**config.mk**
```make
export PLATFORM = ihp-sg13g2
export DESIGN_NAME = regfile_wr_arb
export DESIGN_NICKNAME = d
export VERILOG_FILES = /design/src/rtl/regfile_wr_arb_pkg.sv /design/src/rtl/regfile_wr_arb_rr_arb2.sv /design/src/rtl/regfile_wr_arb.sv
export SDC_FILE = /design/constraint.sdc
export NUM_CORES = 1
export LEC_CHECK = 0
export BUFFER_PORTS_ARGS = -buffer_cell sg13g2_buf_4
export CORE_MARGIN = 22
export CORE_UTILIZATION = 51
export DETAILED_ROUTE_END_ITERATION = 16
export GPL_ROUTABILITY_DRIVEN = 0
export PLACE_DENSITY = 0.95
export SETUP_SLACK_MARGIN = 0.15
export SLEW_MARGIN = 20
export SYNTH_ARGS = -nofsm -noshare
export SYNTH_HDL_FRONTEND = slang
export SYNTH_SLANG_ARGS = --single-unit
```
**constraint.sdc**
```tcl
create_clock -name clk -period 2.35 [get_ports clk]
set_input_delay 0.47 -clock clk [delete_from_list [all_inputs] [get_ports clk]]
set_output_delay 0.47 -clock clk [all_outputs]
set_load 0.01 [all_outputs]
```
**src/rtl/regfile_wr_arb_pkg.sv**
```systemverilog
`default_nettype none
// ============================================================================
//  Module  : regfile_wr_arb_pkg
//  Brief   : Shared register-file sizing constants and the two-way
//            round-robin grant function used by the write arbiter.
//  Rev     : 1.0  initial release
// ============================================================================
package regfile_wr_arb_pkg;

  // Register-file geometry shared by the arbiter and its users
  localparam int unsigned RF_REG_NUM    = 32;
  localparam int unsigned RF_REG_ADDR_W = 5;
  localparam int unsigned RF_REG_W      = 32;

  // Two-requester round-robin grant. last_idx is the index granted most
  // recently; on a tie the other requester wins.
  function automatic logic [1:0] rr_grant(input logic [1:0] req,
                                          input logic       last_idx);
    logic [1:0] gnt;
    gnt = 2'b00;
    case (req)
      2'b01:   gnt = 2'b01;
      2'b10:   gnt = 2'b10;
      2'b11:   gnt = last_idx ? 2'b01 : 2'b10;
      default: gnt = 2'b00;
    endcase
    return gnt;
  endfunction

endpackage : regfile_wr_arb_pkg
`default_nettype wire

```
**src/rtl/regfile_wr_arb_rr_arb2.sv**
```systemverilog
`default_nettype none
// ============================================================================
//  Module  : rr_arb2
//  Brief   : Two-input round-robin arbiter. Grants are combinational from
//            the requests and the last-granted pointer; the pointer only
//            moves when a grant is actually issued.
//  Rev     : 1.0  initial release
// ============================================================================
module rr_arb2
  import regfile_wr_arb_pkg::*;
(
  input  logic       clk,
  input  logic       rst,
  input  logic       en_i,
  input  logic [1:0] req_i,
  output logic [1:0] gnt_o
);

  // Index of the requester granted most recently (1 => requester 0 wins next tie)
  logic last_q;

  // Grant is a pure function of requests and pointer, gated by enable
  always_comb begin
    gnt_o = 2'b00;
    if (en_i) begin
      gnt_o = rr_grant(req_i, last_q);
    end
  end

  // Pointer follows every completed handshake; a grant implies a valid request
  always_ff @(posedge clk or posedge rst) begin
    if (rst) begin
      last_q <= 1'b1;
    end else if (|gnt_o) begin
      last_q <= gnt_o[1];
    end
  end

endmodule : rr_arb2
`default_nettype wire

```
**src/rtl/regfile_wr_arb.sv**
```systemverilog
`default_nettype none
// ============================================================================
//  Module  : regfile_wr_arb
//  Brief   : Register-file write-port arbiter. After reset (or a soft clear)
//            it zeroes registers 1..REG_NUM-1, one per cycle, then arbitrates
//            two write requesters round-robin onto a registered write port.
//  Rev     : 1.0  initial release
// ============================================================================
module regfile_wr_arb
  import regfile_wr_arb_pkg::*;
#(
  parameter int unsigned REG_NUM    = RF_REG_NUM,
  parameter int unsigned REG_ADDR_W = RF_REG_ADDR_W,
  parameter int unsigned REG_W      = RF_REG_W
) (
  input  logic                  clk,
  input  logic                  rst,
  input  logic                  clr_i,
  input  logic                  valid0_i,
  input  logic [REG_ADDR_W-1:0] addr0_i,
  input  logic [REG_W-1:0]      data0_i,
  output logic                  ready0_o,
  input  logic                  valid1_i,
  input  logic [REG_ADDR_W-1:0] addr1_i,
  input  logic [REG_W-1:0]      data1_i,
  output logic                  ready1_o,
  output logic                  we_o,
  output logic [REG_ADDR_W-1:0] waddr_o,
  output logic [REG_W-1:0]      wdata_o,
  output logic                  init_done_o
);

  typedef enum logic {
    ST_CLEAR = 1'b0,
    ST_RUN   = 1'b1
  } state_e;

  localparam logic [REG_ADDR_W-1:0] CNT_FIRST = REG_ADDR_W'(1);
  localparam logic [REG_ADDR_W-1:0] CNT_LAST  = REG_ADDR_W'(REG_NUM - 1);
  localparam logic [REG_ADDR_W-1:0] ADDR_ZERO = '0;
  localparam logic [REG_W-1:0]      ZERO_WORD = '0;

  state_e                  state_q;
  logic [REG_ADDR_W-1:0]   cnt_q;
  logic                    we_q;
  logic [REG_ADDR_W-1:0]   waddr_q;
  logic [REG_W-1:0]        wdata_q;

  logic                    arb_en;
  logic [1:0]              gnt;
  logic                    accept;
  logic [REG_ADDR_W-1:0]   sel_addr;
  logic [REG_W-1:0]        sel_data;

  // Arbitration only runs in RUN; a clear request blocks it in the same cycle
  assign arb_en = (state_q == ST_RUN) && !clr_i;

  rr_arb2 u_rr_arb2 (
    .clk   (clk),
    .rst   (rst),
    .en_i  (arb_en),
    .req_i ({valid1_i, valid0_i}),
    .gnt_o (gnt)
  );

  // Steer the granted requester onto the write datapath
  always_comb begin
    accept   = |gnt;
    sel_addr = gnt[1] ? addr1_i : addr0_i;
    sel_data = gnt[1] ? data1_i : data0_i;
  end

  assign ready0_o    = gnt[0];
  assign ready1_o    = gnt[1];
  assign we_o        = we_q;
  assign waddr_o     = waddr_q;
  assign wdata_o     = wdata_q;
  assign init_done_o = (state_q == ST_RUN);

  // CLEAR/RUN sequencer with registered write port; clr_i restarts the sweep
  always_ff @(posedge clk or posedge rst) begin
    if (rst) begin
      state_q <= ST_CLEAR;
      cnt_q   <= CNT_FIRST;
      we_q    <= 1'b0;
      waddr_q <= ADDR_ZERO;
      wdata_q <= ZERO_WORD;
    end else if (clr_i) begin
      state_q <= ST_CLEAR;
      cnt_q   <= CNT_FIRST;
      we_q    <= 1'b0;
    end else begin
      case (state_q)
        ST_CLEAR: begin
          we_q    <= 1'b1;
          waddr_q <= cnt_q;
          wdata_q <= ZERO_WORD;
          // Last register reached: hand over to RUN without wrapping the counter
          if (cnt_q == CNT_LAST) begin
            state_q <= ST_RUN;
          end else begin
            cnt_q <= cnt_q + 1'b1;
          end
        end
        ST_RUN: begin
          // Address 0 is hard-wired zero: accept the request but suppress the write
          we_q <= accept && (sel_addr != ADDR_ZERO);
          if (accept) begin
            waddr_q <= sel_addr;
            wdata_q <= sel_data;
          end
        end
        default: begin
          state_q <= ST_CLEAR;
          cnt_q   <= CNT_FIRST;
          we_q    <= 1'b0;
        end
      endcase
    end
  end

endmodule : regfile_wr_arb
`default_nettype wire
```
-- Word-level counts from Yosys, hierarchy flattened
Cells that the tools add are included.
- logic and storage cells: 40
- register bits: 45
- output and inout port bits: 41
- input port bits: 79
- reduce and logical (&&, ||, !) cells: 7
- bitwise operators: 2
- equality and inequality tests: 7
- $add $sub $neg: 1
- muxes and demuxes: 17
- operators with widths (kind ; number):
    32-bit two-way mux ; 2
    32-bit one-hot mux with 2 select lines ; 1
    5-bit two-way mux ; 5
    5-bit one-hot mux with 2 select lines ; 1
    2-bit one-hot mux with 3 select lines ; 1
    5-bit by 1-bit adder with 5-bit output, second input constant ; 1
    5-bit == test, second input constant ; 1
    5-bit nonzero test ; 1
    2-bit == test, second input constant ; 2
    1-bit two-way mux ; 4
    2-bit two-way mux ; 2
    2-bit != test, second input constant ; 2
    2-bit AND reduction ; 2
    2-bit by 1-bit == test with 1-bit output, second input constant ; 1
    1-bit logical AND ; 2
    2-bit by 1-bit != test with 1-bit output, second input constant ; 1
    1-bit NOT ; 2
    1-bit one-hot mux with 2 select lines ; 1
    2-bit OR reduction ; 1
    1-bit logical NOT ; 1

-- Depth between registers and ports, before layout
Gate-level depths: netlist of the first run.
- word-level depth: 8
- gate-level depth with buffers: 6
- depth with buffers taken out: 4

-- Modules after synthesis
From an unflattened synthesis of the first run, not the netlist that was laid out.
- cells, all modules: 245
- area total of the unflattened synthesis: 4586.8 um2
- by module, submodules not included (module ; area an instance (um2) ; cells each ; instances ; seq. area each (um2)):
    regfile_wr_arb ; 4470.7 ; 236 ; 1 ; 2155.5
    rr_arb2 ; 116.1 ; 9 ; 1 ; 49.0

-- Worst setup path after synthesis of the first run
Ideal clock, no wire load.
- path kind: input port to output port
- start: input clr_i
- end: output ready1_o
- stages: 4
- buffers on the path: 2
- path slack: 1026 ps
- data required time: 1880 ps
- arrival: 854 ps
- cell sequence: nor2b_2 > and3_1 > buf_8 > buf_16
- word-level cells in the longest chain between the ends: 3
- ends and longest elaborated chain (what ; line ; RTL):
    from (decl) ; regfile_wr_arb.sv:18 ; input logic clr_i,
    1-bit logical NOT ; regfile_wr_arb.sv:56 ; assign arb_en = (state_q == ST_RUN) && !clr_i;
    1-bit logical AND ; regfile_wr_arb.sv:56 ;
    2-bit two-way mux ; regfile_wr_arb_rr_arb2.sv:25 ; if (en_i) begin
    to (decl) ; regfile_wr_arb.sv:26 ; output logic ready1_o,
No other way between the ends.

-- Final worst setup path of the first run
- start: register state_q (netlist: init_done_o)
- end: register wdata_q[10] (netlist: wdata_o[10])
- word-level cells in the longest chain between the ends: 5
- elaborated cells between the ends (all ways): 9
- classes of those cells: eq/ne: 1; mux: 4; bitwise: 1; reduce/logical: 3
- ends and longest elaborated chain (what ; line ; RTL):
    from (decl) ; regfile_wr_arb.sv:43 ; state_e state_q;
    from (signal assigned) ; regfile_wr_arb.sv:83 ; state_q <= ST_CLEAR;
    from (signal assigned) ; regfile_wr_arb.sv:89 ; state_q <= ST_CLEAR;
    from (signal assigned) ; regfile_wr_arb.sv:100 ; state_q <= ST_RUN;
    1-bit logical AND ; regfile_wr_arb.sv:56 ;
    2-bit two-way mux ; regfile_wr_arb_rr_arb2.sv:25 ;
    32-bit two-way mux or 2-bit OR reduction (tied branches) ; regfile_wr_arb.sv:70, regfile_wr_arb.sv:68 ;
    32-bit two-way mux or 2-bit by 1-bit != test with 1-bit output (tied branches) ; -- ;
    32-bit one-hot mux with 2 select lines or 2-bit AND reduction (tied branches) ; -- ;
    to (signal assigned) ; regfile_wr_arb.sv:110 ; wdata_q <= sel_data;
    to (decl) ; regfile_wr_arb.sv:47 ; logic [REG_W-1:0] wdata_q;
Parallel ways exist; a longest one is shown, timed or not. The select of a mux whose other input is x is not followed.
A chain may end at the register's enable or synchronous reset.

==> results.md, run 1 <==
- Initial Util: 0.526
- Final Cycle Share: 0.680
- Clock sinks: 45
- R2R depth: 7
- Clock Tree Root: buf_4
- First-pass detailed-route iteration total: 4
- Worst-skew pair later-pin latency: 0.23 ns
- FF-to-FF Start: init_done_o$_DFF_PP0_
- Syn. warnings: 1
- Hold EP: wdata_o[0]$_DFFE_PP0P_
- CP Max Fanout: 8
- Post_cts resized: 0
- RSZ-0062 raised after global routing: no
- Worst EP required: 2.43 ns
- Die height: 133 µm
- Vias in the first global route: 2222
- Crit path time final: 1.60 ns
- Max Cap Viol: 0
- Synth Register Bits: 45
- Worst-path clk slew: 0.05 ns
- Full die area: 17800 µm²
- Final nets: 448
- Die W: 133 µm
- Fill count: 343
- WL final: 11000 µm
- IO buf count: 119
- Well-Tap Cells: 0
- Final setup violation count: 0
- Metal3 Use GR: 0.122
- Final hold vios: 0
- Post-Syn Area: 4060 µm²
- Maximum VDD drop: 2.08 mV
- TritonCTS clock tree: built
- Critical Path Sink Type: register
- Final Core Density: 0.755
- Syn_nets: 302
- Vias per cell: 6.01
- Seq/Total Area, Yosys: 0.543
- Layout cell share with drive strength beyond 1: 0.359
- Synth cell types: 28
- PwrDens: 255 nW/µm²
- Depth of the CTS H-tree: 3
- GRT busiest layer: Metal2
- Via count: 2222
- # IOs: 120
- Max-fanout violation count: 0
- Arr. time, crit path: 1.68 ns
- ANT nets after route: 0
- Cell row count: 23
- Metal2 global-route usage: 0.235
- Total power of the final layout: 1480 µW
- Drt drc: 0
- First-pass GRT wire length: 16600 µm
- Pleak: 0.168 µW
- Global-route usage over all layers: 0.0855
- Wirelength per Cell: 29.6 µm
- Final worst slack: 0.752 ns
- Syn-to-layout area delta: 43.5%
- Initial drt markers: 178
- Dpl hpwl: 9270 µm
- Status: complete, no violations
- Max Clk Rate: 626 MHz
- Slew Limit Fails: 0
- Slew margin rel.: 0.908
- Worst Skew: 0.00458 ns
- Register-to-register setup slack: 0.75 ns
- Clk buf depth: 2
- Worst-Margin Slew: 0.231 ns
- Cells after Synth: 223
- Metal4 Resource Use GR: 0
- Cts hold-fix bufs: 0
- Hold Path Origin: wdata_o[0]$_DFFE_PP0P_
- DP Worst Slack: 0.597 ns
- Post-synthesis average cell area: 18.2 µm²
- WS Path Type: reg -> reg
- Hold Path Class: reg -> reg
- # diodes: 0
- Setup_tns: 0 ns
- CTS buffer count: 9
- Total grt overflow: 0
- Worst Hold Path Cells: 2
- Startpoint Class: register
- Largest net degree at the start of global routing: 9
- Crit Reg-Reg Endpoint: wdata_o[10]$_DFFE_PP0P_
- Post-CTS setup buffer count: 0
- Core Area: 7720 µm²
- Initial antenna violation count: 0
-- layout make-up --
cell class,instances,area [µm²],area share
Timing Repair Buffer,151,1960,0.337
Sequential cell,45,2200,0.378
Clock inverter,3,16.3,0.00280
Inverter,5,27.2,0.00467
Multi-Input combinational cell,157,1490,0.255
Clock buffer,9,131,0.0224
-- cells in the final DEF, fill, tap and decap left out, drive strengths merged --
cell,count
buf,160
dfrbpq,45
a22oi,37
o21ai,37
nand2,36
a21oi,11
inv,8
nor2,7
and3,7
nor2b,4
nand3,3
nor3,3
nand2b,3
nand4,2
a21o,1
and2,1
a221oi,1
mux2,1
nor4,1
or4,1
or3,1
-- stage by stage --
stage	area [µm²]	std cells	hold slack [ns]
final	5830	370	0.288
after floorplan	4060	223	0.281
after CTS	5830	370	0.293
after global placement	5680	358	0.275
after detailed placement	5680	358	0.280
after global routing	5830	370	0.302
-- logic make-up (layout without fill, tap and decap cells) --
| kind of cell | count (synthesis) | in the layout | synth area share |
|---|---|---|---|
| buffers and inverters | 21 | 168 | 0.0907 |
| DFF | 45 | 45 | 0.543 |
| and+or+nand+nor | 69 | 69 | 0.148 |
| muxes | 1 | 1 | 0.00447 |
| AOI/OAI and AO/OA | 87 | 87 | 0.214 |
-- power by group --
group,switching [µW],internal [µW]
Sequential,7.22,1040
Clock,158,144
Combinational,48.9,82.4
Total,214,1270
-- cells in the mapped netlist --
cell type  instances  area, µm²
a21o_1             1       12.7
nand4_1            2       21.8
o21ai_1           37        336
a22oi_1           37        401
or4_1              1       14.5
buf_16             3        136
buf_2              3       27.2
nand2_1           36        261
nor3_1             3       27.2
and2_1             1       9.07
buf_8              6        142
nand2b_1           2       18.1
inv_1              5       27.2
buf_4              1       14.5
a21oi_1           10       90.7
nor4_1             1       10.9
nor2_1             7       50.8
or3_2              1       14.5
a21oi_2            1       14.5
nand2b_2           1       14.5
nand3_1            3       27.2
dfrbpq_1          45       2200
a221oi_1           1       14.5
mux2_1             1       18.1
nor2b_2            1       12.7
and3_1             7       88.9
buf_1              3       21.8
nor2b_1            3       27.2
-- worst max path at each step --
stage	slack [ns]	depth (start not counted)	endpoint	startpoint
after CTS	0.78	4	ready1_o	init_done_o$_DFF_PP0_
after floorplan	0.89	1	cnt_q[0]$_DFFE_PP1P_	rst
after detailed placement	0.60	9	wdata_o[5]$_DFFE_PP0P_	valid1_i
after global routing	0.68	7	wdata_o[10]$_DFFE_PP0P_	init_done_o$_DFF_PP0_
after global placement	0.69	9	wdata_o[8]$_DFFE_PP0P_	valid1_i
final	0.75	7	wdata_o[10]$_DFFE_PP0P_	init_done_o$_DFF_PP0_
-- metal layers --
metal	vias up	part of all wire	routed length, µm
Metal5	-	0	0
Metal4	0	0.022	240
Metal3	53	0.41	4510
Metal2	1025	0.57	6210
Metal1	1144	-	-
-- flip-flops by register name, summed over array words and instances, names as in the netlist --
name              count
init_done_o           1
wdata_o              32
u_rr_arb2.last_q      1
we_o                  1
waddr_o               5
cnt_q                 5
-- critical path, cell delays in order, from the launching register on --
cell,delay [ns]
dfrbpq_1,0.21
buf_1,0.14
nor2b_2,0.17
and3_1,0.22
buf_1,0.21
buf_1,0.21
a22oi_1,0.14
o21ai_1,0.16
(Power assumes the default switching activity.)
==> run 2: changes to the inputs <==
--- a/config.mk
+++ b/config.mk
@@ -7,10 +7,10 @@
 export LEC_CHECK = 0
 export BUFFER_PORTS_ARGS = -buffer_cell sg13g2_buf_4
 export CORE_MARGIN = 22
-export CORE_UTILIZATION = 51
+export CORE_UTILIZATION = 43
 export DETAILED_ROUTE_END_ITERATION = 16
 export GPL_ROUTABILITY_DRIVEN = 0
-export PLACE_DENSITY = 0.95
+export PLACE_DENSITY = 0.86
 export SETUP_SLACK_MARGIN = 0.15
 export SLEW_MARGIN = 20
 export SYNTH_ARGS = -nofsm -noshare
==> constraint.sdc (replaced) <==
create_clock -name clk -period 1.46 [get_ports clk]
set_input_delay 0.292 -clock clk [delete_from_list [all_inputs] [get_ports clk]]
set_output_delay 0.292 -clock clk [all_outputs]
set_load 0.01 [all_outputs]
==> results.md, run 2 (synthesized netlist as in run 1, its figures left out) <==
- Status: complete, no violations
- Fill count: 465
- Arr. time, crit path: 0.90 ns
- Most frequent cells in the layout: 128 x buf_4, 45 x dfrbpq_1, 37 x a22oi_1, 37 x o21ai_1, 36 x nand2_1
- CP max stage cell: dfrbpq_1
- Wirelength per Cell: 28.3 µm
- Slowest stage delay, CP: 0.23 ns
- Final worst slack: 0.263 ns
- Hold Path Class: in -> reg
- Initial Util: 0.443
- Clk buf depth: 2
- Reg power frac: 0.702
- Die height: 141 µm
- Max-fanout violation count: 0
- Vias per cell: 5.80
- Final Cycle Share: 0.820
- Initial antenna violation count: 0
- Worst Skew: 0.00265 ns
- Global-route usage over all layers: 0.0735
- DP Worst Slack: 0.179 ns
- ANT nets after route: 0
- TritonCTS clock tree: built
- Seq. cell area: 2200 µm²
- PwrDens: 406 nW/µm²
- Crit path max-delay family: simple AND/OR/NAND/NOR gates
- Max Clk Rate: 836 MHz
- WS Path Type: reg -> out
- Worst path cell trace: nor2b_2 > and3_2 > buf_4
- Slew Limit Fails: 0
- Logic pwr share: 0.090
- Worst-skew pair later-pin latency: 0.23 ns
- Depth of the CTS H-tree: 3
- Dpl hpwl: 9160 µm
- Slew margin rel.: 0.914
- CP Buf/Inv Count: 1
- Cell row count: 25
- Via count: 2191
- Largest net degree at the start of global routing: 9
- Final setup violation count: 0
- Net Switching: 361 µW
- Wire length on Metal2: 5900 µm
- WL final: 10700 µm
- Drt drc: 0
- Clock share of power: 0.209
- Worst EP required: 1.17 ns
- Max Cap Viol: 0
- Worst-path clk slew: 0.04 ns
- Startpoint Class: register
- Crit path time final: 1.20 ns
- Syn-to-layout area delta: 46.1%
- Core Area: 9160 µm²
- Switch share: 0.150
- First-pass GRT wire length: 16100 µm
- Critical Path Sink Type: output port
- Pleak: 0.251 µW
- Die W: 141 µm
- RSZ-0062 raised after global routing: no
- CP Max Fanout: 5
- # IOs: 120
- Final nets: 456
- Clock Tree Root: buf_4
- Max reg flops: 32
- Vias in the first global route: 2283
- Clock sinks: 45
- Final hold vios: 0
- Well-Tap Cells: 0
- Footprint of the multi-input gates: 1490 µm²
- Initial drt markers: 137
- Worst-Margin Slew: 0.215 ns
- Most common cell after layout, fill and taps aside: buf_4
- CTS buffer count: 9
- Layout cell share with drive strength beyond 1: 0.378
- First-pass detailed-route iteration total: 4
- Total grt overflow: 0
- DR WL Metal4: 160 µm
- Internal: 2050 µW
- Full die area: 19900 µm²
- # diodes: 0
- Maximum VDD drop: 3.81 mV
- Setup_tns: 0 ns
- IO buf count: 119
- Wire length on Metal3: 4630 µm
[run 2: path summary, 6_finish.rpt]
kind	start	to	slack [ns]	cells past startpoint
hold reg to reg	wdata_o[16]$_DFFE_PP0P_	wdata_o[16]$_DFFE_PP0P_	0.29	2
min in group asynchronous	rst	wdata_o[6]$_DFFE_PP0P_	0.36	2
setup reg to reg	init_done_o$_DFF_PP0_	wdata_o[22]$_DFFE_PP0P_	0.27	7
setup / recovery	init_done_o$_DFF_PP0_	ready1_o	0.26	3
max in group asynchronous	rst	wdata_o[0]$_DFFE_PP0P_	0.66	4
hold / removal	clr_i	cnt_q[0]$_DFFE_PP1P_	0.22	2
[run 2: metrics by stage]
step	total power, µW	area (µm²)	cells	util	hold WS [ns]
after floorplan	1770	4060	223	-	0.281
after global placement	1930	5720	360	0.624	0.275
after detailed placement	1930	5720	360	0.624	0.278
after CTS	2420	5870	372	0.640	0.214
after global routing	2480	5930	378	0.647	0.211
final	2410	5930	378	0.647	0.220
[run 2: final cells by class]
class | count | share of cell area
clock buffers | 9 | 0.0220
clock inverters | 3 | 0.00275
inverters | 5 | 0.00459
multi-input cells | 157 | 0.251
flip-flops and latches | 45 | 0.372
repair buffers | 159 | 0.348
[run 2: metal layers]
layer | GRT usage | share of wire | vias up
Metal1 | - | - | 1161
Metal2 | 0.190 | 0.55 | 987
Metal3 | 0.114 | 0.43 | 43
Metal4 | 0 | 0.015 | 0
Metal5 | 0 | 0 | -
[run 2: what timing repair did]
action | CTS | global route
hold buffers | 0 | 0
pin swaps | 0 | 1
setup buffers | 0 | 6
gates cloned | 0 | 0
endpoints found under the setup margin | 1 | 19
gates resized for setup | 1 | 0
[run 2: power by group through the flow]
stage               clock, µW  combinational [µW]  sequential [µW]
CTS                       515                 217             1690
detailed placement          0                 217             1710
finish                    503                 216             1690
global placement            0                 213             1710
global route              557                 233             1690
floorplan                   0                61.6             1710
==> run 3: changes to the inputs <==
--- a/config.mk
+++ b/config.mk
@@ -7,10 +7,10 @@
 export LEC_CHECK = 0
 export BUFFER_PORTS_ARGS = -buffer_cell sg13g2_buf_4
 export CORE_MARGIN = 22
-export CORE_UTILIZATION = 43
+export CORE_UTILIZATION = 48
 export DETAILED_ROUTE_END_ITERATION = 16
 export GPL_ROUTABILITY_DRIVEN = 0
-export PLACE_DENSITY = 0.86
+export PLACE_DENSITY = 0.9
 export SETUP_SLACK_MARGIN = 0.15
 export SLEW_MARGIN = 20
 export SYNTH_ARGS = -nofsm -noshare
==> constraint.sdc (replaced) <==
create_clock -name clk -period 1.11 [get_ports clk]
set_input_delay 0.222 -clock clk [delete_from_list [all_inputs] [get_ports clk]]
set_output_delay 0.222 -clock clk [all_outputs]
set_load 0.01 [all_outputs]
==> results.md, run 3 (synthesized netlist as in run 1, its figures left out) <==
- Final nets: 477
- Clk buf depth: 2
- Via count: 2392
- Worst Hold Path Cells: 3
- Well-Tap Cells: 0
- Worst path cell trace: nor2b_2 > buf_2 > nand2_2 > nor2_2 > buf_8
- Drt drc: 0
- PwrDens: 497 nW/µm²
- Startpoint Class: register
- Max-fanout violation count: 0
- Depth of the CTS H-tree: 3
- TritonCTS clock tree: built
- Final worst slack: 0.0492 ns
- Slew margin rel.: 0.907
- Core Area: 8320 µm²
- First-pass GRT wire length: 16800 µm
- Most frequent cells in the layout: 127 x buf_4, 43 x dfrbpq_1, 37 x a22oi_1, 37 x o21ai_1, 35 x nand2_1
- DR WL Metal4: 466 µm
- Max reg flops: 32
- # diodes: 0
- Most common cell after layout, fill and taps aside: buf_4
- DP Worst Slack: 0.00682 ns
- # IOs: 120
- Worst-path clk slew: 0.05 ns
- First-pass detailed-route iteration total: 5
- Cts hold-fix bufs: 0
- Maximum VDD drop: 3.78 mV
- Post-Layout Inst Area: 6510 µm²
- Wire length on Metal2: 6560 µm
- Initial drt markers: 163
- Initial Util: 0.488
- Total grt overflow: 0
- Max Cap Viol: 0
- Post-DP Area: 5880 µm²
- Wire length on Metal3: 4920 µm
- Cell row count: 24
- Largest net degree at the start of global routing: 9
- RSZ-0062 raised after global routing: yes
- Clock Tree Root: buf_4
- Vias per cell: 5.94
- Die W: 136 µm
- Status: complete, no violations
- CP Buf/Inv Count: 2
- Final hold vios: 0
- Syn-to-layout area delta: 60.3%
- CP Max Fanout: 2
- Top layer in use: Metal5
- Worst-Margin Slew: 0.232 ns
- Worst-skew pair later-pin latency: 0.22 ns
- Clock sinks: 45
- Pleak: 0.188 µW
- Arr. time, crit path: 0.84 ns
- Crit path depth: 5
- Global-route usage over all layers: 0.0849
- Final Cycle Share: 0.956
- Final setup violation count: 0
- CP max stage cell: dfrbpq_2
- Full die area: 18500 µm²
- Layout cell share with drive strength beyond 1: 0.434
- Crit path time final: 1.06 ns
- Wirelength per Cell: 29.7 µm
- Initial antenna violation count: 0
- IO buf count: 119
- Critical Path Sink Type: output port
- Slew Limit Fails: 0
- Worst Skew: 0.00553 ns
- CTS buffer count: 9
- Slowest stage delay, CP: 0.20 ns
- Die height: 136 µm
- WL final: 12000 µm
- Worst EP required: 0.89 ns
- Max Clk Rate: 943 MHz
- WS Path Type: reg -> out
- Crit path max-delay family: simple AND/OR/NAND/NOR gates
- Hold Path Class: in -> reg
- Dpl hpwl: 9480 µm
- R2R depth: 8
- Vias in the first global route: 2366
- ANT nets after route: 0
run 3: final timing paths:
kind                                    startpoint                 endpoint  slack, ns
max                          init_done_o$_DFF_PP0_                 ready0_o       0.05
min                                    data0_i[14]  wdata_o[14]$_DFFE_PP0P_       0.20
max reg2reg                  init_done_o$_DFF_PP0_  wdata_o[18]$_DFFE_PP0P_       0.06
min reg2reg                wdata_o[17]$_DFFE_PP0P_  wdata_o[17]$_DFFE_PP0P_       0.29
max in group asynchronous                      rst  wdata_o[10]$_DFFE_PP0P_       0.52
min in group asynchronous                      rst  wdata_o[23]$_DFFE_PP0P_       0.23
run 3: power by group:
group	switching, µW	internal (µW)	total [µW]
Clock	359	347	706
Sequential	16.6	2210	2220
Combinational	114	192	306
run 3: final cells by class:
class | instances | area (µm²)
multi-input cells | 157 | 1510
clock inverters | 3 | 16.3
fillers | 320 | 1810
clock buffers | 13 | 160
inverters | 5 | 30.8
repair buffers | 180 | 2590
flip-flops and latches | 45 | 2210
run 3: repair_timing:
item                       4_1_cts  5_1_grt
pin swaps                       11       18
setup buffers                    8       11
setup endpoints to repair       32       42
gates resized for setup         29       14
run 3: stage by stage:
| stage | total power (µW) | std cells | setup TNS, ns | utilization | hold WS (ns) |
|---|---|---|---|---|---|
| after floorplan | 2330 | 223 | 0 | - | 0.281 |
| after global placement | 2540 | 368 | 0 | 0.707 | 0.273 |
| after detailed placement | 2550 | 368 | 0 | 0.707 | 0.280 |
| after CTS | 3240 | 392 | 0 | 0.761 | 0.189 |
| after global routing | 3320 | 403 | -0.0127 | 0.783 | 0.185 |
| final | 3240 | 403 | 0 | 0.783 | 0.199 |
run 3: layer usage:
metal	vias up	global-route usage
Metal1	1206	-
Metal2	1124	0.225
Metal3	60	0.124
Metal4	2	0.00368
Metal5	-	0
run 3: worst reg2reg max path, delay by kind of cell, from the launching register on:
family / cells / stage delay [ns]
buf+inv: 5 / 0.39
compound gates: 3 / 0.32
flops: 1 / 0.20
